**config.mk**
```make
export PLATFORM = ihp-sg13g2
export DESIGN_NAME = booth_mul_seq
export DESIGN_NICKNAME = d
export VERILOG_FILES = /design/src/rtl/alu_pkg.sv /design/src/rtl/mlcla.sv /design/src/rtl/booth_mul_seq.sv
export SDC_FILE = /design/constraint.sdc
export NUM_CORES = 1
export LEC_CHECK = 0
export ABC_CLOCK_PERIOD_IN_PS = 1700
export BUFFER_PORTS_ARGS = -buffer_cell sg13g2_buf_2
export CAP_MARGIN = 20
export CORE_MARGIN = 20
export CORE_UTILIZATION = 30
export CTS_BUF_LIST = sg13g2_buf_16
export DETAILED_ROUTE_END_ITERATION = 8
export PLACE_DENSITY = 0.49
export RECOVER_POWER = 100
export SLEW_MARGIN = 15
export SYNTH_ARGS = -nofsm -noshare
export SYNTH_HDL_FRONTEND = slang
export SYNTH_SLANG_ARGS = --single-unit
```
**constraint.sdc**
```tcl
create_clock -name clk -period 1.7 [get_ports clk]
set_input_delay 0.255 -clock clk [delete_from_list [all_inputs] [get_ports clk]]
set_output_delay 0.255 -clock clk [all_outputs]
set_load 0.05 [all_outputs]
```
**src/rtl/alu_pkg.sv**
```systemverilog
// alu_pkg: shared ALU types and constants (multiplier FSM states, widths, Booth select codes)
package alu_pkg;
  localparam int WIDTH = 8;
  localparam int ITER  = 8;
  localparam logic [1:0] BOOTH_ADD = 2'b01;
  localparam logic [1:0] BOOTH_SUB = 2'b10;
  typedef enum logic [1:0] {IDLE, RUN, DONE} state_t;
endpackage

```
**src/rtl/mlcla.sv**
```systemverilog
// mlcla: 8-bit two-level carry-lookahead adder (two 4-bit groups plus group lookahead)
// ports: x, y = addends; c0 = carry-in; sum = x+y+c0 (8 bits); c8 = carry-out
module mlcla
  import alu_pkg::*;
(
  input  logic [WIDTH-1:0] x,
  input  logic [WIDTH-1:0] y,
  input  logic             c0,
  output logic [WIDTH-1:0] sum,
  output logic             c8
);
  logic [7:0] w_g, w_p, w_c;
  logic [1:0] w_gg, w_gp, w_cin;
  assign w_g = x & y;
  assign w_p = x ^ y;
  assign w_cin[0] = c0;
  assign w_cin[1] = w_gg[0] | (w_gp[0] & c0);
  assign c8 = w_gg[1] | (w_gp[1] & w_gg[0]) | (w_gp[1] & w_gp[0] & c0);
  for (genvar k = 0; k < 2; k++) begin : g_grp
    logic [3:0] w_gk, w_pk;
    assign w_gk = w_g[4*k +: 4];
    assign w_pk = w_p[4*k +: 4];
    assign w_gg[k] = w_gk[3] | (w_pk[3] & w_gk[2]) | (w_pk[3] & w_pk[2] & w_gk[1])
                   | (w_pk[3] & w_pk[2] & w_pk[1] & w_gk[0]);
    assign w_gp[k] = &w_pk;
    assign w_c[4*k]   = w_cin[k];
    assign w_c[4*k+1] = w_gk[0] | (w_pk[0] & w_cin[k]);
    assign w_c[4*k+2] = w_gk[1] | (w_pk[1] & w_gk[0]) | (w_pk[1] & w_pk[0] & w_cin[k]);
    assign w_c[4*k+3] = w_gk[2] | (w_pk[2] & w_gk[1]) | (w_pk[2] & w_pk[1] & w_gk[0])
                      | (w_pk[2] & w_pk[1] & w_pk[0] & w_cin[k]);
  end
  assign sum = w_p ^ w_c;
endmodule

```
**src/rtl/booth_mul_seq.sv**
```systemverilog
// booth_mul_seq: sequential radix-2 Booth 8x8 signed multiplier using mlcla as its adder
// ports: clk, rst (async, active-high); start/a/b = request and operands;
//        busy = iterating; done = one-cycle result pulse; product = signed {A,Q}
// option: MUL_ZERO_SKIP_EN finishes immediately with product 0 when an operand is zero
module booth_mul_seq
  import alu_pkg::*;
(
  input  logic         clk,
  input  logic         rst,
  input  logic         start,
  input  logic [7:0]   a,
  input  logic [7:0]   b,
  output logic         busy,
  output logic         done,
  output logic [15:0]  product
);
  state_t      r_state, w_next;
  logic [7:0]  r_a, r_q, r_m;
  logic        r_q1;
  logic [3:0]  r_count;
  logic [15:0] r_product;
  logic [1:0]  w_sel;
  logic        w_add, w_sub, w_act, w_ovf, w_sign, w_last, w_zero, w_unused_c8;
  logic [7:0]  w_y, w_s, w_sum, w_a_nx, w_q_nx;
  assign w_sel = {r_q[0], r_q1};
  assign w_add = w_sel == BOOTH_ADD;
  assign w_sub = w_sel == BOOTH_SUB;
  assign w_act = w_add | w_sub;
  assign w_y   = w_sub ? ~r_m : r_m;
  mlcla u_add (.x(r_a), .y(w_y), .c0(w_sub), .sum(w_s), .c8(w_unused_c8));
  assign w_sum = w_act ? w_s : r_a;
  // A is only 8 bits, so the sign shifted in must be the true 9-bit sign of the sum
  assign w_ovf  = w_act && (r_a[7] == w_y[7]) && (w_s[7] != r_a[7]);
  assign w_sign = w_ovf ? ~w_sum[7] : w_sum[7];
  assign w_a_nx = {w_sign, w_sum[7:1]};
  assign w_q_nx = {w_sum[0], r_q[7:1]};
  assign w_last = r_count == 4'(ITER - 1);
`ifdef MUL_ZERO_SKIP_EN
  assign w_zero = (a == '0) || (b == '0);
`else
  assign w_zero = 1'b0;
`endif
  always_ff @(posedge clk or posedge rst)
    if (rst) r_state <= IDLE;
    else r_state <= w_next;
  always_comb begin
    w_next = r_state;
    case (r_state)
      IDLE:    w_next = start ? (w_zero ? DONE : RUN) : IDLE;
      RUN:     w_next = w_last ? DONE : RUN;
      default: w_next = IDLE;
    endcase
  end
  always_comb begin
    busy = r_state == RUN;
    done = r_state == DONE;
  end
  always_ff @(posedge clk or posedge rst)
    if (rst) begin
      r_a       <= '0;
      r_q       <= '0;
      r_m       <= '0;
      r_q1      <= 1'b0;
      r_count   <= '0;
      r_product <= '0;
    end else if (r_state == IDLE && start) begin
      r_m     <= a;
      r_q     <= b;
      r_a     <= '0;
      r_q1    <= 1'b0;
      r_count <= '0;
      if (w_zero) r_product <= '0;
    end else if (r_state == RUN) begin
      r_a     <= w_a_nx;
      r_q     <= w_q_nx;
      r_q1    <= r_q[0];
      r_count <= r_count + 4'd1;
      if (w_last) r_product <= {w_a_nx, w_q_nx};
    end
  assign product = r_product;
endmodule

```
==> reports/qor_table.md, run 1 <==
| Result | This run |
| --- | --- |
| Total overflow reported by the global router | 0 |
| Status | finished clean |
| Number of max-fanout violations in the final report | 0 |
| Proportion of layout cells with a drive suffix above 1 | 0.125 |
| Maximum number of pins on one net before global-route repair | 9 |
| Setup slack of the worst register-to-register path | 50 ps |
| Number of tap cells added at floorplan | 0 |
| Post-DR wirelength/cell | 25.2 um |
| Arrival @ worst endpoint | 1690 ps |
| Synthesized instance count | 296 |
| Number of sinks driven by the clock tree | 47 |
| Clock slew at reported path FFs | 20 ps |
| Maximum resistive drop on vdd | 0.0119 V |
| Reg2reg path depth | 11 |
| Row count | 32 |
| Antenna violations before repair | 0 |
| Placement-stage worst setup slack | 9.11 ps |
| Delay of the slowest cell on the worst path | 180 ps |
| Leakage power | 616 nW |
| Setup ws final | 45.9 ps |
| Kind of critical path | reg -> reg |
| Via count of the first global-routing pass | 2418 |
| XOR/XNOR share of the synthesized area | 0.0633 |
| Via Count | 2293 |
| Clock H-tree levels | 3 |
| Power Dens Cells | 1080 nW/um^2 |
| Number of cells traversed by the worst hold path | 3 |
| Post-route clock period utilization | 0.973 |
| Total I/O pin count | 37 |
| Type of the tightest min-delay check | in -> reg |
| Critical path data required time | 1740 ps |
| Max cap viols | 0 |
| Share of synthesized cell area in and, or, nand and nor gates | 0.178 |
| Timing-limited maximum frequency | 605 MHz |
| Setup-violating endpoint count in the final report | 0 |
| Total of warnings raised by yosys | 1 |
| Element type at the critical path end | flip-flop |
| Chain of cells forming the critical path | nand2b_2 > a22oi_1 > buf_2 > nand4_1 > nand4_1 > buf_2 > a22oi_1 > or2_1 > nor4_2 > xnor2_1 > o21ai_1 |
| Library cell contributing the largest single delay on the critical path | dfrbpq_1 |
| Metal4 Wirelength | 114 um |
| Number of design rule violations left after detail routing | 0 |
| Syn avg cell area | 16.3 sq um |
| Metal2 wire length | 5380 um |
| Post-detailed-routing wire length | 9680 um |
| Synthesized Nets | 315 |
| Starting Density | 0.315 |
| Number of max-slew violations in the final report | 0 |
| Synthesis-stage register bit count | 47 |
| Antenna-violating nets left | 0 |
| Number of buffers created by CTS | 9 |
| Final Hold Vio Count | 0 |
| Net switching component of the power | 2.13 mW |
| Fraction of power consumed by the clock network | 0.177 |
| Transition time at the pin with the least slew margin | 299 ps |
| Port Buffer Count | 36 |
| Share of the synthesized area in compound gates (AO/OA/AOI/OAI) | 0.156 |
| Portion of total power attributed to combinational logic | 0.421 |
| Ant diodes | 0 |
| Weighted congestion reported at the end of routability-driven placement | 0.501 |
| Layout net count | 404 |
| Dominant combinational cell family by area after synthesis | simple AND/OR/NAND/NOR gates |
| Metal3 wirelength from detailed routing | 4190 um |
| Cell internal pwr | 4.15 mW |
| Fraction of the yosys area taken by sequential cells | 0.478 |
| Post-layout utilization of the core | 0.381 |
| RSZ-0062 raised after global routing | yes |
| CTS tree | built |
| Post-synthesis cell type count | 30 |
| Root buf cell | buf_16 |
| Register share of total power | 0.403 |
| HPWL after detailed placement | 7470 um |
| Tmin final | 1650 ps |
| First-pass GRT wire length | 15600 um |
| Die X-Extent | 167 um |
| Via density per instance | 5.97 |
| Fraction of synthesized area in multiplexers | 0.0716 |
| Die ar. | 27800 sq um |
| Later-pin clock latency in the skew report | 160 ps |
| Die span in y | 167 um |
| Post-Place Cells | 364 |
| 1st-iter DRT viols | 94 |
| Critical path launch point type | flip-flop |
| Number of buffers inserted for hold repair after clock tree synthesis | 0 |
| Share of total power consumed by net switching | 0.339 |
| Layout-stage area growth over the synthesis result | 20.9% |
| Maximum clock insertion buffer count | 2 |
| Slew Limit Headroom | 0.881 |
| Core area | 15300 sq um |
| Netlist area before placement | 4820 sq um |
| Final non-filler cell total | 384 |
| Router iterations before antenna repair | 4 |
| Final setup skew | 3.05 ps |
| Biggest fanout along the worst timing path | 5 |
| GRT Total Usage | 0.0488 |
==> area by class of cell <==
cell class | instances | area [sq um]
clock buffers | 9 | 408
clock inverters | 1 | 5.44
fillers | 1002 | 9450
inverters | 20 | 109
multi-input cells | 214 | 2270
flip-flops and latches | 47 | 2310
repair buffers | 93 | 726
==> cell usage after synthesis <==
| master | instances | area [sq um] |
|---|---|---|
| or2_1 | 1 | 9.07 |
| inv_1 | 20 | 109 |
| a221oi_1 | 1 | 14.5 |
| a21oi_2 | 2 | 29.0 |
| nor3_1 | 3 | 27.2 |
| nand2b_2 | 1 | 14.5 |
| nor4_1 | 1 | 10.9 |
| nand2_1 | 35 | 254 |
| a21o_1 | 3 | 38.1 |
| dfrbpq_1 | 47 | 2300 |
| buf_4 | 2 | 29.0 |
| buf_8 | 1 | 23.6 |
| a21oi_1 | 8 | 72.6 |
| nand2_2 | 2 | 21.8 |
| buf_2 | 5 | 45.4 |
| and3_2 | 1 | 12.7 |
| nor2b_1 | 13 | 118 |
| o21ai_1 | 37 | 336 |
| nor2_1 | 15 | 109 |
| nor4_2 | 1 | 21.8 |
| nand4_1 | 6 | 65.3 |
| buf_1 | 7 | 50.8 |
| nand3b_1 | 1 | 12.7 |
| nand2b_1 | 8 | 72.6 |
| mux2_1 | 19 | 345 |
| a22oi_1 | 24 | 260 |
| xnor2_1 | 18 | 261 |
| nand3_1 | 9 | 81.6 |
| or3_1 | 2 | 25.4 |
| xor2_1 | 3 | 43.5 |
==> path summary, 6_finish.rpt <==
path                              end       start
setup / recovery               r_a[5]        r_q1
max in group asynchronous  product[4]         rst
min in group asynchronous  r_count[0]         rst
setup reg to reg               r_a[5]        r_q1
hold reg to reg            product[7]  product[7]
hold / removal                 r_m[2]        a[2]
==> stage by stage <==
step	instance area (sq um)	hold WS, ps	power [mW]	setup TNS, ps
5_1_grt	5820	249	6.67	-294
4_1_cts	5780	250	6.27	0
2_1_floorplan	4820	273	4.44	0
3_5_place_dp	5340	276	5.11	0
3_3_place_gp	5340	276	5.09	0
6_report	5820	263	6.28	0
==> logic make-up after synthesis <==
family,after synthesis
simple gates,99
flops,47
compound gates,75
mux,19
buf+inv,35
xor+xnor,21
==> timing repair <==
action | 4_1_cts | 5_1_grt
setup endpoints to repair | 2 | 10
pin swaps | 1 | 10
gates resized for setup | 0 | 8
setup buffers | 3 | 7
cloned | 0 | 0
==> placed cells by master, fill, tap and decap left out, types with 9 or more instances in the layout <==
cell type and n:
buf_16 9, mux2_1 19, inv_1 21, buf_2 28, nand2_1 36, xnor2_1 18
dfrbpq_1 45, nor2b_1 12, o21ai_1 37, a22oi_1 24, nor2_1 15, nand3_1 9
buf_1 65
==> registers in the layout, indices dropped and copies added, names as in the netlist <==
name / cells
r_a: 8
r_state: 2
r_m: 8
r_q: 8
product: 16
r_count: 4
r_q1: 1
==> power groups by stage <==
stage	combinational (mW)	sequential (mW)	clock, mW
2_1_floorplan	1.74	2.70	0
3_3_place_gp	2.56	2.54	0
3_5_place_dp	2.57	2.54	0
4_1_cts	2.61	2.53	1.13
5_1_grt	2.92	2.59	1.17
6_report	2.64	2.53	1.11
==> worst max-delay path, delay by kind of cell (launching register included) <==
kind,cells,cell delay [ps]
flip-flops,1,180
buffers and inverters,2,250
XOR/XNOR,1,180
AO/OA/AOI/OAI,3,360
AND/OR/NAND/NOR,5,580
==> layer usage <==
metal	share of wire	GRT usage	vias up
Metal5	0	0	-
Metal4	0.012	0	0
Metal3	0.43	0.0773	22
Metal2	0.56	0.123	1031
Metal1	-	-	1240
(Power assumes the default switching activity.)
==> run 2, diff against run 1 <==
Settings changed: ABC_CLOCK_PERIOD_IN_PS 1700 to 1900.
Clock period 1.7 ns to 1.9 ns, I/O delays scaled along.
==> run 2 against run 1 <==
  * Clock skew shrank 0.90 ps
  * Sequential share of layout area grew 0.76 points
  * Worst setup slack gained 68 ps
  * Maximum frequency shrank 7.4%
  * Sequential power shrank 9.1%
  * Worst hold slack gained 15 ps
  * Via count shrank 2.3%
  * Core utilization shrank 0.63 points
  * Sequential cell count is the same
  * Non-clock buffer count shrank 12
==> reports/qor_table.md, run 2 (synthesis results as in run 1) <==
| Result | This run |
| --- | --- |
| Die X-Extent | 167 um |
| Layout-stage area growth over the synthesis result | 18.9% |
| Critical path data required time | 1940 ps |
| Via density per instance | 6.02 |
| Status | finished clean |
| Number of cells traversed by the worst hold path | 2 |
| Launch instance of the worst min-delay path | product[6] |
| Number of flip-flops in the largest register | 16 |
| Worst-case hold slack | 278 ps |
| Leakage power | 623 nW |
| Number of max-fanout violations in the final report | 0 |
| R2R Path Start | r_q1 |
| Via count of the first global-routing pass | 2345 |
| Router iterations before antenna repair | 4 |
| Maximum number of pins on one net before global-route repair | 9 |
| Maximum clock insertion buffer count | 2 |
| Post-detailed-routing wire length | 9570 um |
| Transition time at the pin with the least slew margin | 408 ps |
| Proportion of layout cells with a drive suffix above 1 | 0.113 |
| Starting Density | 0.315 |
| Element type at the critical path end | flip-flop |
| Number of buffers created by CTS | 9 |
| Root buf cell | buf_16 |
| Final non-filler cell total | 372 |
| Tmin final | 1790 ps |
| Setup ws final | 114 ps |
| Core area | 15300 sq um |
| Hold endpoint | product[6] |
| Maximum resistive drop on vdd | 0.0146 V |
| Layout net count | 392 |
| Final instance area | 5730 sq um |
| Later-pin clock latency in the skew report | 160 ps |
| Cell area after placement | 5220 sq um |
| Biggest fanout along the worst timing path | 7 |
| Power Dens Cells | 968 nW/um^2 |
| Post-route clock period utilization | 0.940 |
| Max cap viols | 0 |
| Kind of critical path | reg -> reg |
| Type of the tightest min-delay check | reg -> reg |
| Ant diodes | 0 |
| FILL cells | 989 |
| Total I/O pin count | 37 |
| Final setup skew | 2.15 ps |
| Post-DR wirelength/cell | 25.7 um |
| Final Hold Vio Count | 0 |
| Number of design rule violations left after detail routing | 0 |
| Placement-stage worst setup slack | 79.4 ps |
| Number of sinks driven by the clock tree | 47 |
| Number of buffers inserted for hold repair after clock tree synthesis | 0 |
| Die span in y | 167 um |
| Total overflow reported by the global router | 0 |
| Setup slack of the worst register-to-register path | 110 ps |
| Post-Place Cells | 347 |
| Clock slew at reported path FFs | 20 ps |
| HPWL after detailed placement | 7160 um |
| GRT Total Usage | 0.0473 |
| 1st-iter DRT viols | 113 |
| Setup-violating endpoint count in the final report | 0 |
| Sequential Area | 2310 sq um |
| Die ar. | 27800 sq um |
| Antenna-violating nets left | 0 |
| Post-layout utilization of the core | 0.375 |
| Slew Limit Headroom | 0.837 |
| Number of max-slew violations in the final report | 0 |
| Post-Route Setup TNS | 0 ps |
| Commonest non-fill, non-tap cell in the layout | buf_1 |
| Via Count | 2241 |
| Antenna violations before repair | 0 |
| Number of tap cells added at floorplan | 0 |
| Reg2reg path depth | 11 |
| Row count | 32 |
| CTS tree | built |
| Leading cell types in the layout, fill and taps excluded | buf_1, dfrbpq_1, o21ai_1 |
| Area taken by multi-input logic gates | 2270 sq um |
| Timing-limited maximum frequency | 560 MHz |
| Arrival @ worst endpoint | 1830 ps |
| Reg2Reg Capture Point | product[13] |
| Critical path launch point type | flip-flop |
| Weighted congestion reported at the end of routability-driven placement | 0.499 |
| First-pass GRT wire length | 15200 um |
| Port Buffer Count | 36 |
| Final Power | 5.54 mW |
| Clock H-tree levels | 3 |
run 2: changes by cell type in the layout (fill, tap and decap cells not counted):
cell / delta
buf_2: -10
buf_1: -2
dfrbpq_2: +3
dfrbpq_1: -3
nor2b_2: +1
nor2b_1: -1
run 2: repair_timing:
action                                  4_1_cts  5_1_grt
gates resized for setup                       0        9
setup buffers                                 0       15
endpoints found under the setup margin        0        8
endpoints found under the hold margin         0        0
run 2: cell type report:
cell class / instances / area share
clock inverter: 1 / 0.000950
multi-input combinational: 214 / 0.397
sequential: 47 / 0.404
timing repair buffer: 81 / 0.108
inverter: 20 / 0.0190
clock buffer: 9 / 0.0713
run 2: power breakdown:
group / internal [mW] / switching, mW
registers: 2.01 / 0.292
clock network: 0.689 / 0.313
logic: 0.963 / 1.28
total: 3.66 / 1.88
run 2: worst max-delay path by stage:
stage                     startpoint           to  slack, ps
after floorplan               r_q[0]  product[12]        300
after global placement        r_q[0]  product[12]        100
after detailed placement      r_q[0]       r_a[4]         80
after CTS                     r_q[0]  product[12]         40
after global routing          r_m[4]  product[12]        -20
final                           r_q1  product[13]        110
run 2: worst max-delay path, cell delays in order, from the launching register on:
cell and delay (ps):
dfrbpq_2 200, nand2b_2 160, a22oi_1 230, buf_1 130, nand4_1 110, nand4_1 160
buf_1 100, a22oi_1 70, or2_1 130, nor4_2 150, xnor2_1 140, o21ai_1 90
run 2: metal layers:
layer	track usage	wire length, um	vias up
Metal5	0	6	-
Metal4	0	60	2
Metal3	0.0745	4190	22
Metal2	0.120	5310	1006
Metal1	-	-	1211
